## src/rtl/short_circuit_unit.sv

```systemverilog
// short_circuit_unit: EX-stage forwarding selector for a 5-stage MIPS pipeline.
//
// Compares the rs/rt of the instruction in EX against the destination registers
// of the EX/MEM and MEM/WB instructions that will write back. It drives the ALU
// operand muxes combinationally and keeps two saturating event counters for debug.
//
// Ports:
//   i_clk            clock; the counters update on its rising edge
//   i_reset          asynchronous active-low reset (clears the counters only)
//   i_ex_mem_wb      EX/MEM instruction writes the register file
//   i_mem_wb_wb      MEM/WB instruction writes the register file
//   i_id_ex_rs       rs of the instruction in EX
//   i_id_ex_rt       rt of the instruction in EX
//   i_ex_mem_addr    destination register held in EX/MEM
//   i_mem_wb_addr    destination register held in MEM/WB
//   o_sc_data_a_src  operand-A select: 00 = ID/EX, 01 = MEM/WB, 10 = EX/MEM
//   o_sc_data_b_src  operand-B select, same encoding, driven from rt
//   o_fwd_ex_cnt     cycles in which either select was 10 (saturating)
//   o_fwd_wb_cnt     cycles in which either select was 01 (saturating)
module short_circuit_unit #(
  parameter int unsigned MEM_ADDR_SIZE = 5,
  parameter int unsigned CNT_WIDTH     = 16
) (
  input  logic                     i_clk,
  input  logic                     i_reset,
  input  logic                     i_ex_mem_wb,
  input  logic                     i_mem_wb_wb,
  input  logic [4:0]               i_id_ex_rs,
  input  logic [4:0]               i_id_ex_rt,
  input  logic [MEM_ADDR_SIZE-1:0] i_ex_mem_addr,
  input  logic [MEM_ADDR_SIZE-1:0] i_mem_wb_addr,
  output logic [1:0]               o_sc_data_a_src,
  output logic [1:0]               o_sc_data_b_src,
  output logic [CNT_WIDTH-1:0]     o_fwd_ex_cnt,
  output logic [CNT_WIDTH-1:0]     o_fwd_wb_cnt
);

  localparam int unsigned CmpW = (MEM_ADDR_SIZE > 5) ? MEM_ADDR_SIZE : 5;

  localparam logic [1:0] SrcIdEx  = 2'b00;
  localparam logic [1:0] SrcMemWb = 2'b01;
  localparam logic [1:0] SrcExMem = 2'b10;

  // Zero-extend everything to a common width so a wider destination address with
  // upper bits set can never alias onto a 5-bit register number.
  logic [CmpW-1:0] rs_ext, rt_ext, ex_mem_addr_ext, mem_wb_addr_ext;

  assign rs_ext          = CmpW'(i_id_ex_rs);
  assign rt_ext          = CmpW'(i_id_ex_rt);
  assign ex_mem_addr_ext = CmpW'(i_ex_mem_addr);
  assign mem_wb_addr_ext = CmpW'(i_mem_wb_addr);

  logic a_hit_ex, a_hit_wb, b_hit_ex, b_hit_wb;

  assign a_hit_ex = i_ex_mem_wb && (rs_ext == ex_mem_addr_ext);
  assign a_hit_wb = i_mem_wb_wb && (rs_ext == mem_wb_addr_ext);
  assign b_hit_ex = i_ex_mem_wb && (rt_ext == ex_mem_addr_ext);
  assign b_hit_wb = i_mem_wb_wb && (rt_ext == mem_wb_addr_ext);

  // EX/MEM holds the younger result, so it takes priority over MEM/WB.
  always_comb begin
    o_sc_data_a_src = SrcIdEx;
    o_sc_data_b_src = SrcIdEx;
    if (a_hit_ex) begin
      o_sc_data_a_src = SrcExMem;
    end else if (a_hit_wb) begin
      o_sc_data_a_src = SrcMemWb;
    end
    if (b_hit_ex) begin
      o_sc_data_b_src = SrcExMem;
    end else if (b_hit_wb) begin
      o_sc_data_b_src = SrcMemWb;
    end
  end

  // Event counters: at most one increment per cycle, saturating at all-ones.
  logic                 any_ex, any_wb;
  logic [CNT_WIDTH-1:0] fwd_ex_cnt_d, fwd_ex_cnt_q;
  logic [CNT_WIDTH-1:0] fwd_wb_cnt_d, fwd_wb_cnt_q;

  assign any_ex = (o_sc_data_a_src == SrcExMem) || (o_sc_data_b_src == SrcExMem);
  assign any_wb = (o_sc_data_a_src == SrcMemWb) || (o_sc_data_b_src == SrcMemWb);

  always_comb begin
    fwd_ex_cnt_d = fwd_ex_cnt_q;
    fwd_wb_cnt_d = fwd_wb_cnt_q;
    if (any_ex && (fwd_ex_cnt_q != '1)) begin
      fwd_ex_cnt_d = fwd_ex_cnt_q + 1'b1;
    end
    if (any_wb && (fwd_wb_cnt_q != '1)) begin
      fwd_wb_cnt_d = fwd_wb_cnt_q + 1'b1;
    end
  end

  always_ff @(posedge i_clk or negedge i_reset) begin
    if (!i_reset) begin
      fwd_ex_cnt_q <= '0;
      fwd_wb_cnt_q <= '0;
    end else begin
      fwd_ex_cnt_q <= fwd_ex_cnt_d;
      fwd_wb_cnt_q <= fwd_wb_cnt_d;
    end
  end

  assign o_fwd_ex_cnt = fwd_ex_cnt_q;
  assign o_fwd_wb_cnt = fwd_wb_cnt_q;

endmodule

```

## config.mk

```make
export PLATFORM = asap7
export DESIGN_NAME = short_circuit_unit
export DESIGN_NICKNAME = d
export VERILOG_FILES = /design/src/rtl/short_circuit_unit.sv
export SDC_FILE = /design/constraint.sdc
export NUM_CORES = 1
export LEC_CHECK = 0
export BUFFER_PORTS_ARGS = -buffer_cell BUFx2_ASAP7_75t_R
export CORE_UTILIZATION = 54
export CORNER = TC
export DETAILED_ROUTE_END_ITERATION = 7
export PLACE_DENSITY = 0.82
export SYNTH_ARGS = -nofsm -noshare
export SYNTH_HDL_FRONTEND = slang
export SYNTH_SLANG_ARGS = --single-unit
```

## constraint.sdc

```tcl
# times in ps, capacitances in fF
create_clock -name i_clk -period 422 [get_ports i_clk]
set_input_delay 42.2 -clock i_clk [delete_from_list [all_inputs] [get_ports i_clk]]
set_output_delay 42.2 -clock i_clk [all_outputs]
set_load 2 [all_outputs]
```

After elaboration in Yosys (flattened, before gate mapping) --
Cells that the tools add are included.
Operators by class: add/sub/neg operators 2, mux-type cells 4, eq/ne operators 10, reductions and logical operators 8
Operator list (number):
- adder 16 x 1 -> 16 bit (second input constant) | 2
- inequality test 16 bit (second input constant) | 2
- equality test 5 bit | 4
- logical AND 1 bit | 6
- equality test 2 x 1 -> 1 bit (second input constant) | 2
- equality test 2 bit (second input constant) | 2
- 2-to-1 mux 2 bit | 2
- logical OR 1 bit | 2
- 2-to-1 mux 1 bit | 2
Word-level totals: register bits 32, output and inout port bits 36

Logic depth before layout (Yosys ltp) --
Gate-level depths: netlist (run 1).
depth after elaboration 7, gate-level depth with buffers 8

Least setup slack after synthesis (run 1) --
OpenSTA, ideal clock, no wires.
path type register to register, start point register fwd_ex_cnt_q[1], in the netlist o_fwd_ex_cnt[1], end point register fwd_ex_cnt_q[6], in the netlist o_fwd_ex_cnt[6], library setup time 26.7 ps, path buffers 2, setup slack 96.0 ps, arrival 299.3 ps, period minus slack after synthesis 326.0 ps, cell stages (with the launch flop) 9, cell sequence DFFASRHQNx1 OR4x1 OR5x1 BUFx3 NOR3x1 AO21x2 BUFx6f OR4x1 XNOR2x1
On the way: word-level cells in the longest chain between the ends 2, elaborated cells between the ends (all ways) 3, those cells by class add/sub (1); eq/ne (1); reduce/logical (1)
Ends and longest elaborated chain:
- start, declared | RTL line 78 | logic [CNT_WIDTH-1:0] fwd_ex_cnt_d, fwd_ex_cnt_q;
- start signal, assigned | RTL line 100 | fwd_ex_cnt_q <= fwd_ex_cnt_d;
- branches (longest 2 deep; another with adder 16 x 1 -> 16 bit)
Several ways; the timed one is not identified. A chain may end at the register's enable or synchronous reset.

Worst setup path in the final report (run 1) --
start point register fwd_wb_cnt_q[2], in the netlist o_fwd_wb_cnt[2], end point register fwd_wb_cnt_q[10], in the netlist o_fwd_wb_cnt[10]
On the way: word-level cells in the longest chain between the ends 2, elaborated cells between the ends (all ways) 3, those cells by class add/sub (1); eq/ne (1); reduce/logical (1)
Ends and longest elaborated chain:
- start, declared | RTL line 79 | logic [CNT_WIDTH-1:0] fwd_wb_cnt_d, fwd_wb_cnt_q;
- start signal, assigned | RTL line 101 | fwd_wb_cnt_q <= fwd_wb_cnt_d;
- branches (longest 2 deep; another with adder 16 x 1 -> 16 bit)
Several ways; the timed one is not identified.

==> results of run 1 <==
==> cells by family (layout without fill, tap and decap cells) <==
| logic type | Yosys count | count (layout) | synth area share (%) |
|---|---|---|---|
| AND/OR/NAND/NOR | 60 | 60 | 20.96 |
| buffers and inverters | 46 | 107 | 8.014 |
| XOR/XNOR | 45 | 45 | 25.63 |
| flip-flops | 32 | 32 | 41.41 |
| AO/OA/AOI/OAI | 10 | 10 | 3.833 |
| other | 1 | 32 | 0.1493 |
==> where the power goes <==
group	internal, mW	switching (mW)	leakage (nW)
Sequential	0.116	0.0327	5.81
Combinational	0.0622	0.0627	21.2
Clock	0.0240	0.0326	0.827
==> per-stage QoR <==
stage	instances	setup slack (ps)	hold slack (ps)	instance area (sq um)	utilization, %
after floorplan	225	95.98	21.04	30.65	-
after global placement	330	64.04	60.26	35.87	70.09
after detailed placement	330	59.85	61.74	35.87	70.09
after CTS	338	60.43	8.798	36.60	71.51
after global routing	338	52.61	8.035	36.60	71.51
final	338	60.88	7.747	36.60	71.51
==> per-layer routing <==
metal  routed length [um]  track usage, %  part of all wire [%]  vias to the layer above
M4                     68           4.407                    14                       30
M7                      0               0                     0                        -
M1                      -               -                     -                      744
M5                     19           3.426                   3.8                        0
M2                    175           14.90                    35                     1043
M6                      0               0                     0                        0
M3                    239           14.54                    48                      117
==> cell usage after synthesis (all sizes together) <==
cell type | count | share of area (%)
XNOR2 | 35 | 20
NOR3 | 1 | 0.55
NAND2 | 1 | 0.30
OR3 | 9 | 2.9
XOR2 | 10 | 5.5
AND3 | 12 | 3.9
NOR2 | 3 | 0.90
INV | 40 | 6.0
AO22 | 1 | 0.50
AND4 | 9 | 3.4
OR4 | 12 | 4.2
AOI21 | 2 | 0.80
AND2 | 8 | 2.8
AO21 | 3 | 0.95
BUF | 6 | 2.0
OAI21 | 4 | 1.6
DFFASRHQN | 32 | 41
TIEHI | 1 | 0.15
OR5 | 5 | 2.0
==> final cells by class <==
cell class              count  area (sq um)  share of cell area (%)
multi-input cells         115         14.77                   40.36
flip-flops and latches     32         12.13                   33.15
repair buffers             59         4.301                   11.75
inverters                  40         1.750                   4.781
well taps                  52         1.516                   4.143
tie cells                  32         1.400                   3.825
clock buffers               6        0.5686                   1.554
clock inverters             2        0.1604                  0.4382
==> flip-flops by register name, indices dropped and copies added, names as in the netlist <==
signal        cells
o_fwd_ex_cnt     16
o_fwd_wb_cnt     16
==> final timing paths <==
kind	endpoint	slack (ps)
max	o_fwd_wb_cnt[10]	61
min	o_fwd_wb_cnt[13]	8
max reg2reg	o_fwd_wb_cnt[10]	61
min reg2reg	o_fwd_ex_cnt[15]	59
max in group asynchronous	o_fwd_wb_cnt[6]	380
min in group i_clk	o_fwd_ex_cnt[11]	52
==> reports/results.ini, run 1 <==
[clocking]
cts_resized = 0
clk_latency_ps = 53
root_buffer = BUFx2
cts_sinks = 32
h-tree-depth = 2
clk_pin_slew_worst_paths_ps = 32
hold_buffers = 0
cts_setup_buffers = 0
tritoncts = built
cts_buffer_depth = 2
cts_buffers = 5

[sta]
totalNegativeSetupSlack_ps = 0
finClkSkew_ps = 6.045
finalHoldViolations = 0
finalMaxSlewViolations = 0
post-route-min-period_ps = 361.1
tightest_slew_ps = 139.0
finalSetupViolCount = 0
fmax_mhz = 2769
fin_crit_sh_pct = 85.57
rsz0062_at_grt = no
relSlewSlack_pct = 56.57

[global_route]
grt_max_degree = 33
track_usage_pct = 7.552
grt_pass1_vias = 1908
overflow = 0
grt_pass1_wl_um = 848

[drt]
first_pass_iters = 2
ant_nets = 0
viasPerCell = 5.722
drtIter0Drc = 14
drc = 0
wl_per_cell_um = 1.485
drt-total-wl_um = 502
dr_total_vias = 1934

[placement]
gp_congestion = 0.5281
numPortBuffers = 59
dp_hpwl_um = 416.1

[worst_setup_path]
crit_path_end_kind = flip-flop
arrival_ps = 395
cp.depth = 6
crit_chain = OR5x1 > OR5x1 > OR5x1 > AND4x2 > AND3x2 > XNOR2x1
worstReg2RegStart = o_fwd_wb_cnt[2]
crit_fanout = 12
crit_family = simple AND/OR/NAND/NOR gates
crit_start = o_fwd_wb_cnt[2]
worst-setup-path-type = flip-flop to flip-flop
crit_required_ps = 456
path_common_cell = OR5x1
cp.buffers_inverters = 0
r2r_cells = 6
critPathSlowestCell = OR5x1
critical_path.max_stage_delay_ps = 82
crit_path_start_kind = flip-flop

[cells_and_area]
layout_common_cells = BUFx2 (64), INVx1 (40), DFFASRHQNx1 (32), TIEHIx1 (32), XNOR2x1 (20)
final_common_cell = BUFx2
drive_gt1_share_pct = 41.61
filler_cell_count = 275
n_antenna_cell = 0
nNetsFinal = 309
area_growth_pct = 24.94

[logic_synthesis]
syn-cell-area_sq_um = 29.29
synth_cells = 194
synth_seq_area_share_pct = 41.41
yosys.cell_types.count = 28
yosysWarnings = 1
ys_seq_elements = 32
syn_area_per_cell_sq_um = 0.1510

[pwr]
p_leak_nw = 27.80
finalPower_mw = 0.3298
irDropWorstVdd_mv = 1.846
p_per_area_nw_per_um2 = 9012

[die]
ios = 60
dieArea_sq_um = 87.68
core_area_sq_um = 51.18
die_h_um = 9.364
dieWidth_um = 9.364
fp-row-count = 26
start_util_pct = 57.24

[job]
cap_violations = 0

[run_status]
status = complete, no violations

[min_path]
hp-class = input pin to asynchronous set/reset pin

(Power assumes the default switching activity.)
==> run 2, diff against run 1 <==
- BUFFER_PORTS_ARGS: -buffer_cell BUFx2_ASAP7_75t_R -> -buffer_cell BUFx3_ASAP7_75t_R
- CTS_BUF_LIST: default -> BUFx16f_ASAP7_75t_R
==> reports/results.ini, run 2 (synthesis gave the netlist of run 1 again) <==
[placement]
dpl_worst_slack_ps = 58.80
dp_hpwl_um = 424.7
numPortBuffers = 59
gp_congestion = 0.5243

[clocking]
root_buffer = BUFx16f
clk_latency_ps = 41
cts_buffers = 5
tritoncts = built
cts_resized = 0
h-tree-depth = 2
clk_pin_slew_worst_paths_ps = 10
hold_buffers = 0
cts_setup_buffers = 0
cts_buffer_depth = 2
cts_sinks = 32

[sta]
fmax_mhz = 2774
finalSetupViolCount = 0
tightest_slew_ps = 96.93
finalMaxSlewViolations = 0
rsz0062_at_grt = no
totalNegativeSetupSlack_ps = 0
finalHoldViolations = 0
relSlewSlack_pct = 69.71
post-route-min-period_ps = 360.6
postLayoutSetupSlackWorst_ps = 61.45
fin_crit_sh_pct = 85.44
finClkSkew_ps = 3.012

[worst_setup_path]
crit_chain = OR5x1 > OR5x1 > OR5x1 > AND4x2 > AND3x2 > XNOR2x1
worst-setup-path-type = flip-flop to flip-flop
reg2reg_to = o_fwd_wb_cnt[10]
rrSetupSlack_ps = 61
critPathSlowestCell = OR5x1
crit_path_start_kind = flip-flop
r2r_cells = 6
arrival_ps = 379
crit_required_ps = 440
critical_path.max_stage_delay_ps = 81
cp.buffers_inverters = 0
crit_path_end_kind = flip-flop
crit_family = simple AND/OR/NAND/NOR gates
crit_path_end = o_fwd_wb_cnt[10]
cp.depth = 6
crit_start = o_fwd_wb_cnt[2]
crit_fanout = 12
path_common_cell = OR5x1
worstReg2RegStart = o_fwd_wb_cnt[2]

[pwr]
p_per_area_nw_per_um2 = 10710
pwr-share-clk_pct = 30.5
p_leak_nw = 32.50
power.switching_mw = 0.1388
p_seq_share_pct = 36.3
comb_power_share_pct = 33.2
irDropWorstVdd_mv = 3.397
switching_share_pct = 33.63
p_int_mw = 0.2739

[job]
cap_violations = 0

[drt]
wl_per_cell_um = 1.547
wl_m2_um = 170
dr_total_vias = 1970
wl_m4_um = 77
viasPerCell = 5.828
drtIter0Drc = 18
drt-total-wl_um = 523
drc = 0
routed-wl-m3_um = 257
first_pass_iters = 3
ant_nets = 0

[cells_and_area]
n_antenna_cell = 0
utilization_pct = 75.33
nNetsFinal = 309
area_growth_pct = 31.61
layout_common_cells = BUFx3 (59), INVx1 (40), DFFASRHQNx1 (32), TIEHIx1 (32), XNOR2x1 (20)
final_common_cell = BUFx3
drive_gt1_share_pct = 41.61

[die]
die_h_um = 9.364
dieArea_sq_um = 87.68
fp-row-count = 26
core_area_sq_um = 51.18
start_util_pct = 57.24
ios = 60
dieWidth_um = 9.364

[global_route]
grt_max_degree = 33
track_usage_pct = 7.741
grt_pass1_wl_um = 868
overflow = 0
grt_pass1_vias = 1905

[min_path]
hp-class = input pin to asynchronous set/reset pin

[run_status]
status = complete, no violations

[run 2: layer usage]
layer | GRT usage, % | vias to the layer above | share of wire [%]
M7 | 0 | - | 0
M6 | 0 | 0 | 0
M2 | 15.15 | 1065 | 33
M4 | 5.110 | 26 | 15
M3 | 15.23 | 134 | 49
M5 | 2.594 | 0 | 3.4
M1 | - | 745 | -
[run 2: power by group through the flow]
stage,Combinational [mW],Sequential [mW],Clock [mW]
6_report,0.137,0.150,0.126
4_1_cts,0.138,0.150,0.126
3_3_place_gp,0.136,0.150,0
5_1_grt,0.143,0.152,0.130
2_1_floorplan,0.0856,0.147,0
3_5_place_dp,0.138,0.151,0
[run 2: cell type report]
| class | count | area, sq um |
|---|---|---|
| clock buffers | 5 | 1.604 |
| clock inverters | 3 | 0.2187 |
| fillers | 235 | 12.63 |
| inverters | 40 | 1.750 |
| multi-input cells | 115 | 14.77 |
| flip-flops and latches | 32 | 12.13 |
| well taps | 52 | 1.516 |
| tie cells | 32 | 1.400 |
| repair buffers | 59 | 5.161 |
[run 2: worst min-delay path by stage]
stage	cells after the start	slack (ps)	start	endpoint
6_report	1	14	i_reset	o_fwd_wb_cnt[15]
3_5_place_dp	1	58	i_reset	o_fwd_wb_cnt[14]
3_3_place_gp	1	58	i_reset	o_fwd_wb_cnt[14]
4_1_cts	1	15	i_reset	o_fwd_wb_cnt[14]
2_1_floorplan	0	21	i_reset	o_fwd_ex_cnt[0]
5_1_grt	1	15	i_reset	o_fwd_wb_cnt[14]
[run 2: through the flow]
step                hold WS [ps]  cell area [sq um]  power (mW)  instances
floorplan                  21.04              30.65      0.2322        225
global placement           57.70              36.73      0.2859        330
detailed placement         58.45              36.73      0.2888        330
CTS                        15.11              38.55      0.4140        338
global route               14.68              38.55      0.4253        338
finish                     13.77              38.55      0.4128        338
==> run 3, diff against run 2 <==
- BUFFER_PORTS_ARGS: -buffer_cell BUFx3_ASAP7_75t_R -> default
- CELL_PAD_IN_SITES_DETAIL_PLACEMENT: default -> 2
- CELL_PAD_IN_SITES_GLOBAL_PLACEMENT: default -> 2
- CORE_UTILIZATION: 54 -> 41
- CTS_CLUSTER_DIAMETER: default -> 50
- DONT_BUFFER_PORTS: default -> 1
- PLACE_DENSITY: 0.82 -> default
- PLACE_DENSITY_LB_ADDON: default -> 0.1
==> reports/results.ini, run 3 (synthesis gave the netlist of run 1 again) <==
[drt]
wl_per_cell_um = 1.997
dr_total_vias = 1696
first_pass_iters = 3
ant_nets = 0
drt-total-wl_um = 579
drc = 0
drtIter0Drc = 36
viasPerCell = 5.848

[sta]
tightest_slew_ps = 141.3
fmax_mhz = 2727
fin_crit_sh_pct = 86.90
finalSetupViolCount = 0
finalHoldViolations = 0
relSlewSlack_pct = 55.84
rsz0062_at_grt = no
finalMaxSlewViolations = 0
finClkSkew_ps = 2.022
post-route-min-period_ps = 366.7
fin_hold_ws_ps = 27.54
totalNegativeSetupSlack_ps = 0

[min_path]
hp-class = input pin to asynchronous set/reset pin

[pwr]
p_per_area_nw_per_um2 = 10990
irDropWorstVdd_mv = 2.652
p_leak_nw = 24.35
finalPower_mw = 0.3708

[cells_and_area]
final_common_cell = INVx1
layout_common_cells = INVx1 (40), DFFASRHQNx1 (32), TIEHIx1 (32)
nNetsFinal = 251
n_antenna_cell = 0
postLayoutCellArea_sq_um = 33.75
drive_gt1_share_pct = 26.75
utilization_pct = 47.87
area_growth_pct = 15.23
filler_cell_count = 435

[job]
cap_violations = 0

[global_route]
gr-usage-m3_pct = 14.70
grt_pass1_wl_um = 956
grt_pass1_vias = 1871
track_usage_pct = 6.899
m4_usage_pct = 4.298
top_usage_layer = M3
use_m2_pct = 12.64
overflow = 0
grt_max_degree = 33

[worst_setup_path]
crit_required_ps = 441
crit_start = o_fwd_wb_cnt[2]
crit_path_end_kind = flip-flop
worst-setup-path-type = flip-flop to flip-flop
crit_fanout = 12
crit_path_start_kind = flip-flop
arrival_ps = 385
worstReg2RegStart = o_fwd_wb_cnt[2]

[clocking]
clk_pin_slew_worst_paths_ps = 10
cts_buffers = 5
tritoncts = built
cts_sinks = 32
clk_latency_ps = 40
root_buffer = BUFx16f
cts_buffer_depth = 2
h-tree-depth = 2

[die]
dieArea_sq_um = 109.2
dieWidth_um = 10.45
core_area_sq_um = 70.51
fp-row-count = 31
ios = 60
start_util_pct = 41.54
die_h_um = 10.45

[placement]
placed_area_sq_um = 31.86
dp_hpwl_um = 458
numPortBuffers = 0
gp_congestion = 0.5278

[run_status]
status = complete, no violations

==> run 3: cell types whose count changed in the layout (fill, tap and decap cells not counted) <==
cell / change
BUFx3: -59
BUFx2: +1
==> run 3: what timing repair did <==
item,CTS,global route
resized for setup,0,0
setup buffers,0,0
endpoints found under the hold margin,32,0
hold buffers,1,0
==> run 3: report_power, final <==
group | total [mW] | internal, mW | switching [mW]
sequential | 0.150 | 0.117 | 0.0327
clock | 0.126 | 0.0843 | 0.0415
combinational | 0.0953 | 0.0399 | 0.0554
total | 0.371 | 0.241 | 0.130
==> run 3: final timing paths <==
check	end	slack, ps	depth (start not counted)
min in group i_clk	o_fwd_ex_cnt[11]	55	4
max in group asynchronous	o_fwd_wb_cnt[3]	364	1
setup / recovery	o_fwd_wb_cnt[10]	55	6
hold / removal	o_fwd_ex_cnt[5]	28	1
setup reg to reg	o_fwd_wb_cnt[10]	55	6
hold reg to reg	o_fwd_ex_cnt[15]	61	1
==> run 3: per-layer routing <==
metal	share of wire, %	up-vias	wire, um
M3	51	92	294
M2	34	949	194
M7	0	-	0
M6	0	0	0
M5	4.8	0	28
M1	-	623	-
M4	11	32	61
==> run 3: cell type report <==
class | count | area, sq um | share of cell area (%)
Multi-Input combinational cell | 115 | 14.77 | 43.76
Sequential cell | 32 | 12.13 | 35.94
Tap cell | 62 | 1.808 | 5.356
Inverter | 40 | 1.750 | 5.184
Clock buffer | 5 | 1.604 | 4.752
Tie cell | 32 | 1.400 | 4.147
Clock inverter | 3 | 0.2187 | 0.6479
Timing Repair Buffer | 1 | 0.07290 | 0.2160
==> run 3: worst max-delay path, cell delays in order, from the launching register on <==
cell and delay, ps:
DFFASRHQNx1 71, OR5x1 59, OR5x1 56, OR5x1 84, AND4x2 41, AND3x2 21, XNOR2x1 12
==> run 3: metrics by stage <==
step	worst slack [ps]	instances
after CTS	54.79	290
after floorplan	95.98	225
final	55.28	290
after global placement	58.03	281
after detailed placement	51.57	281
after global routing	45.17	290
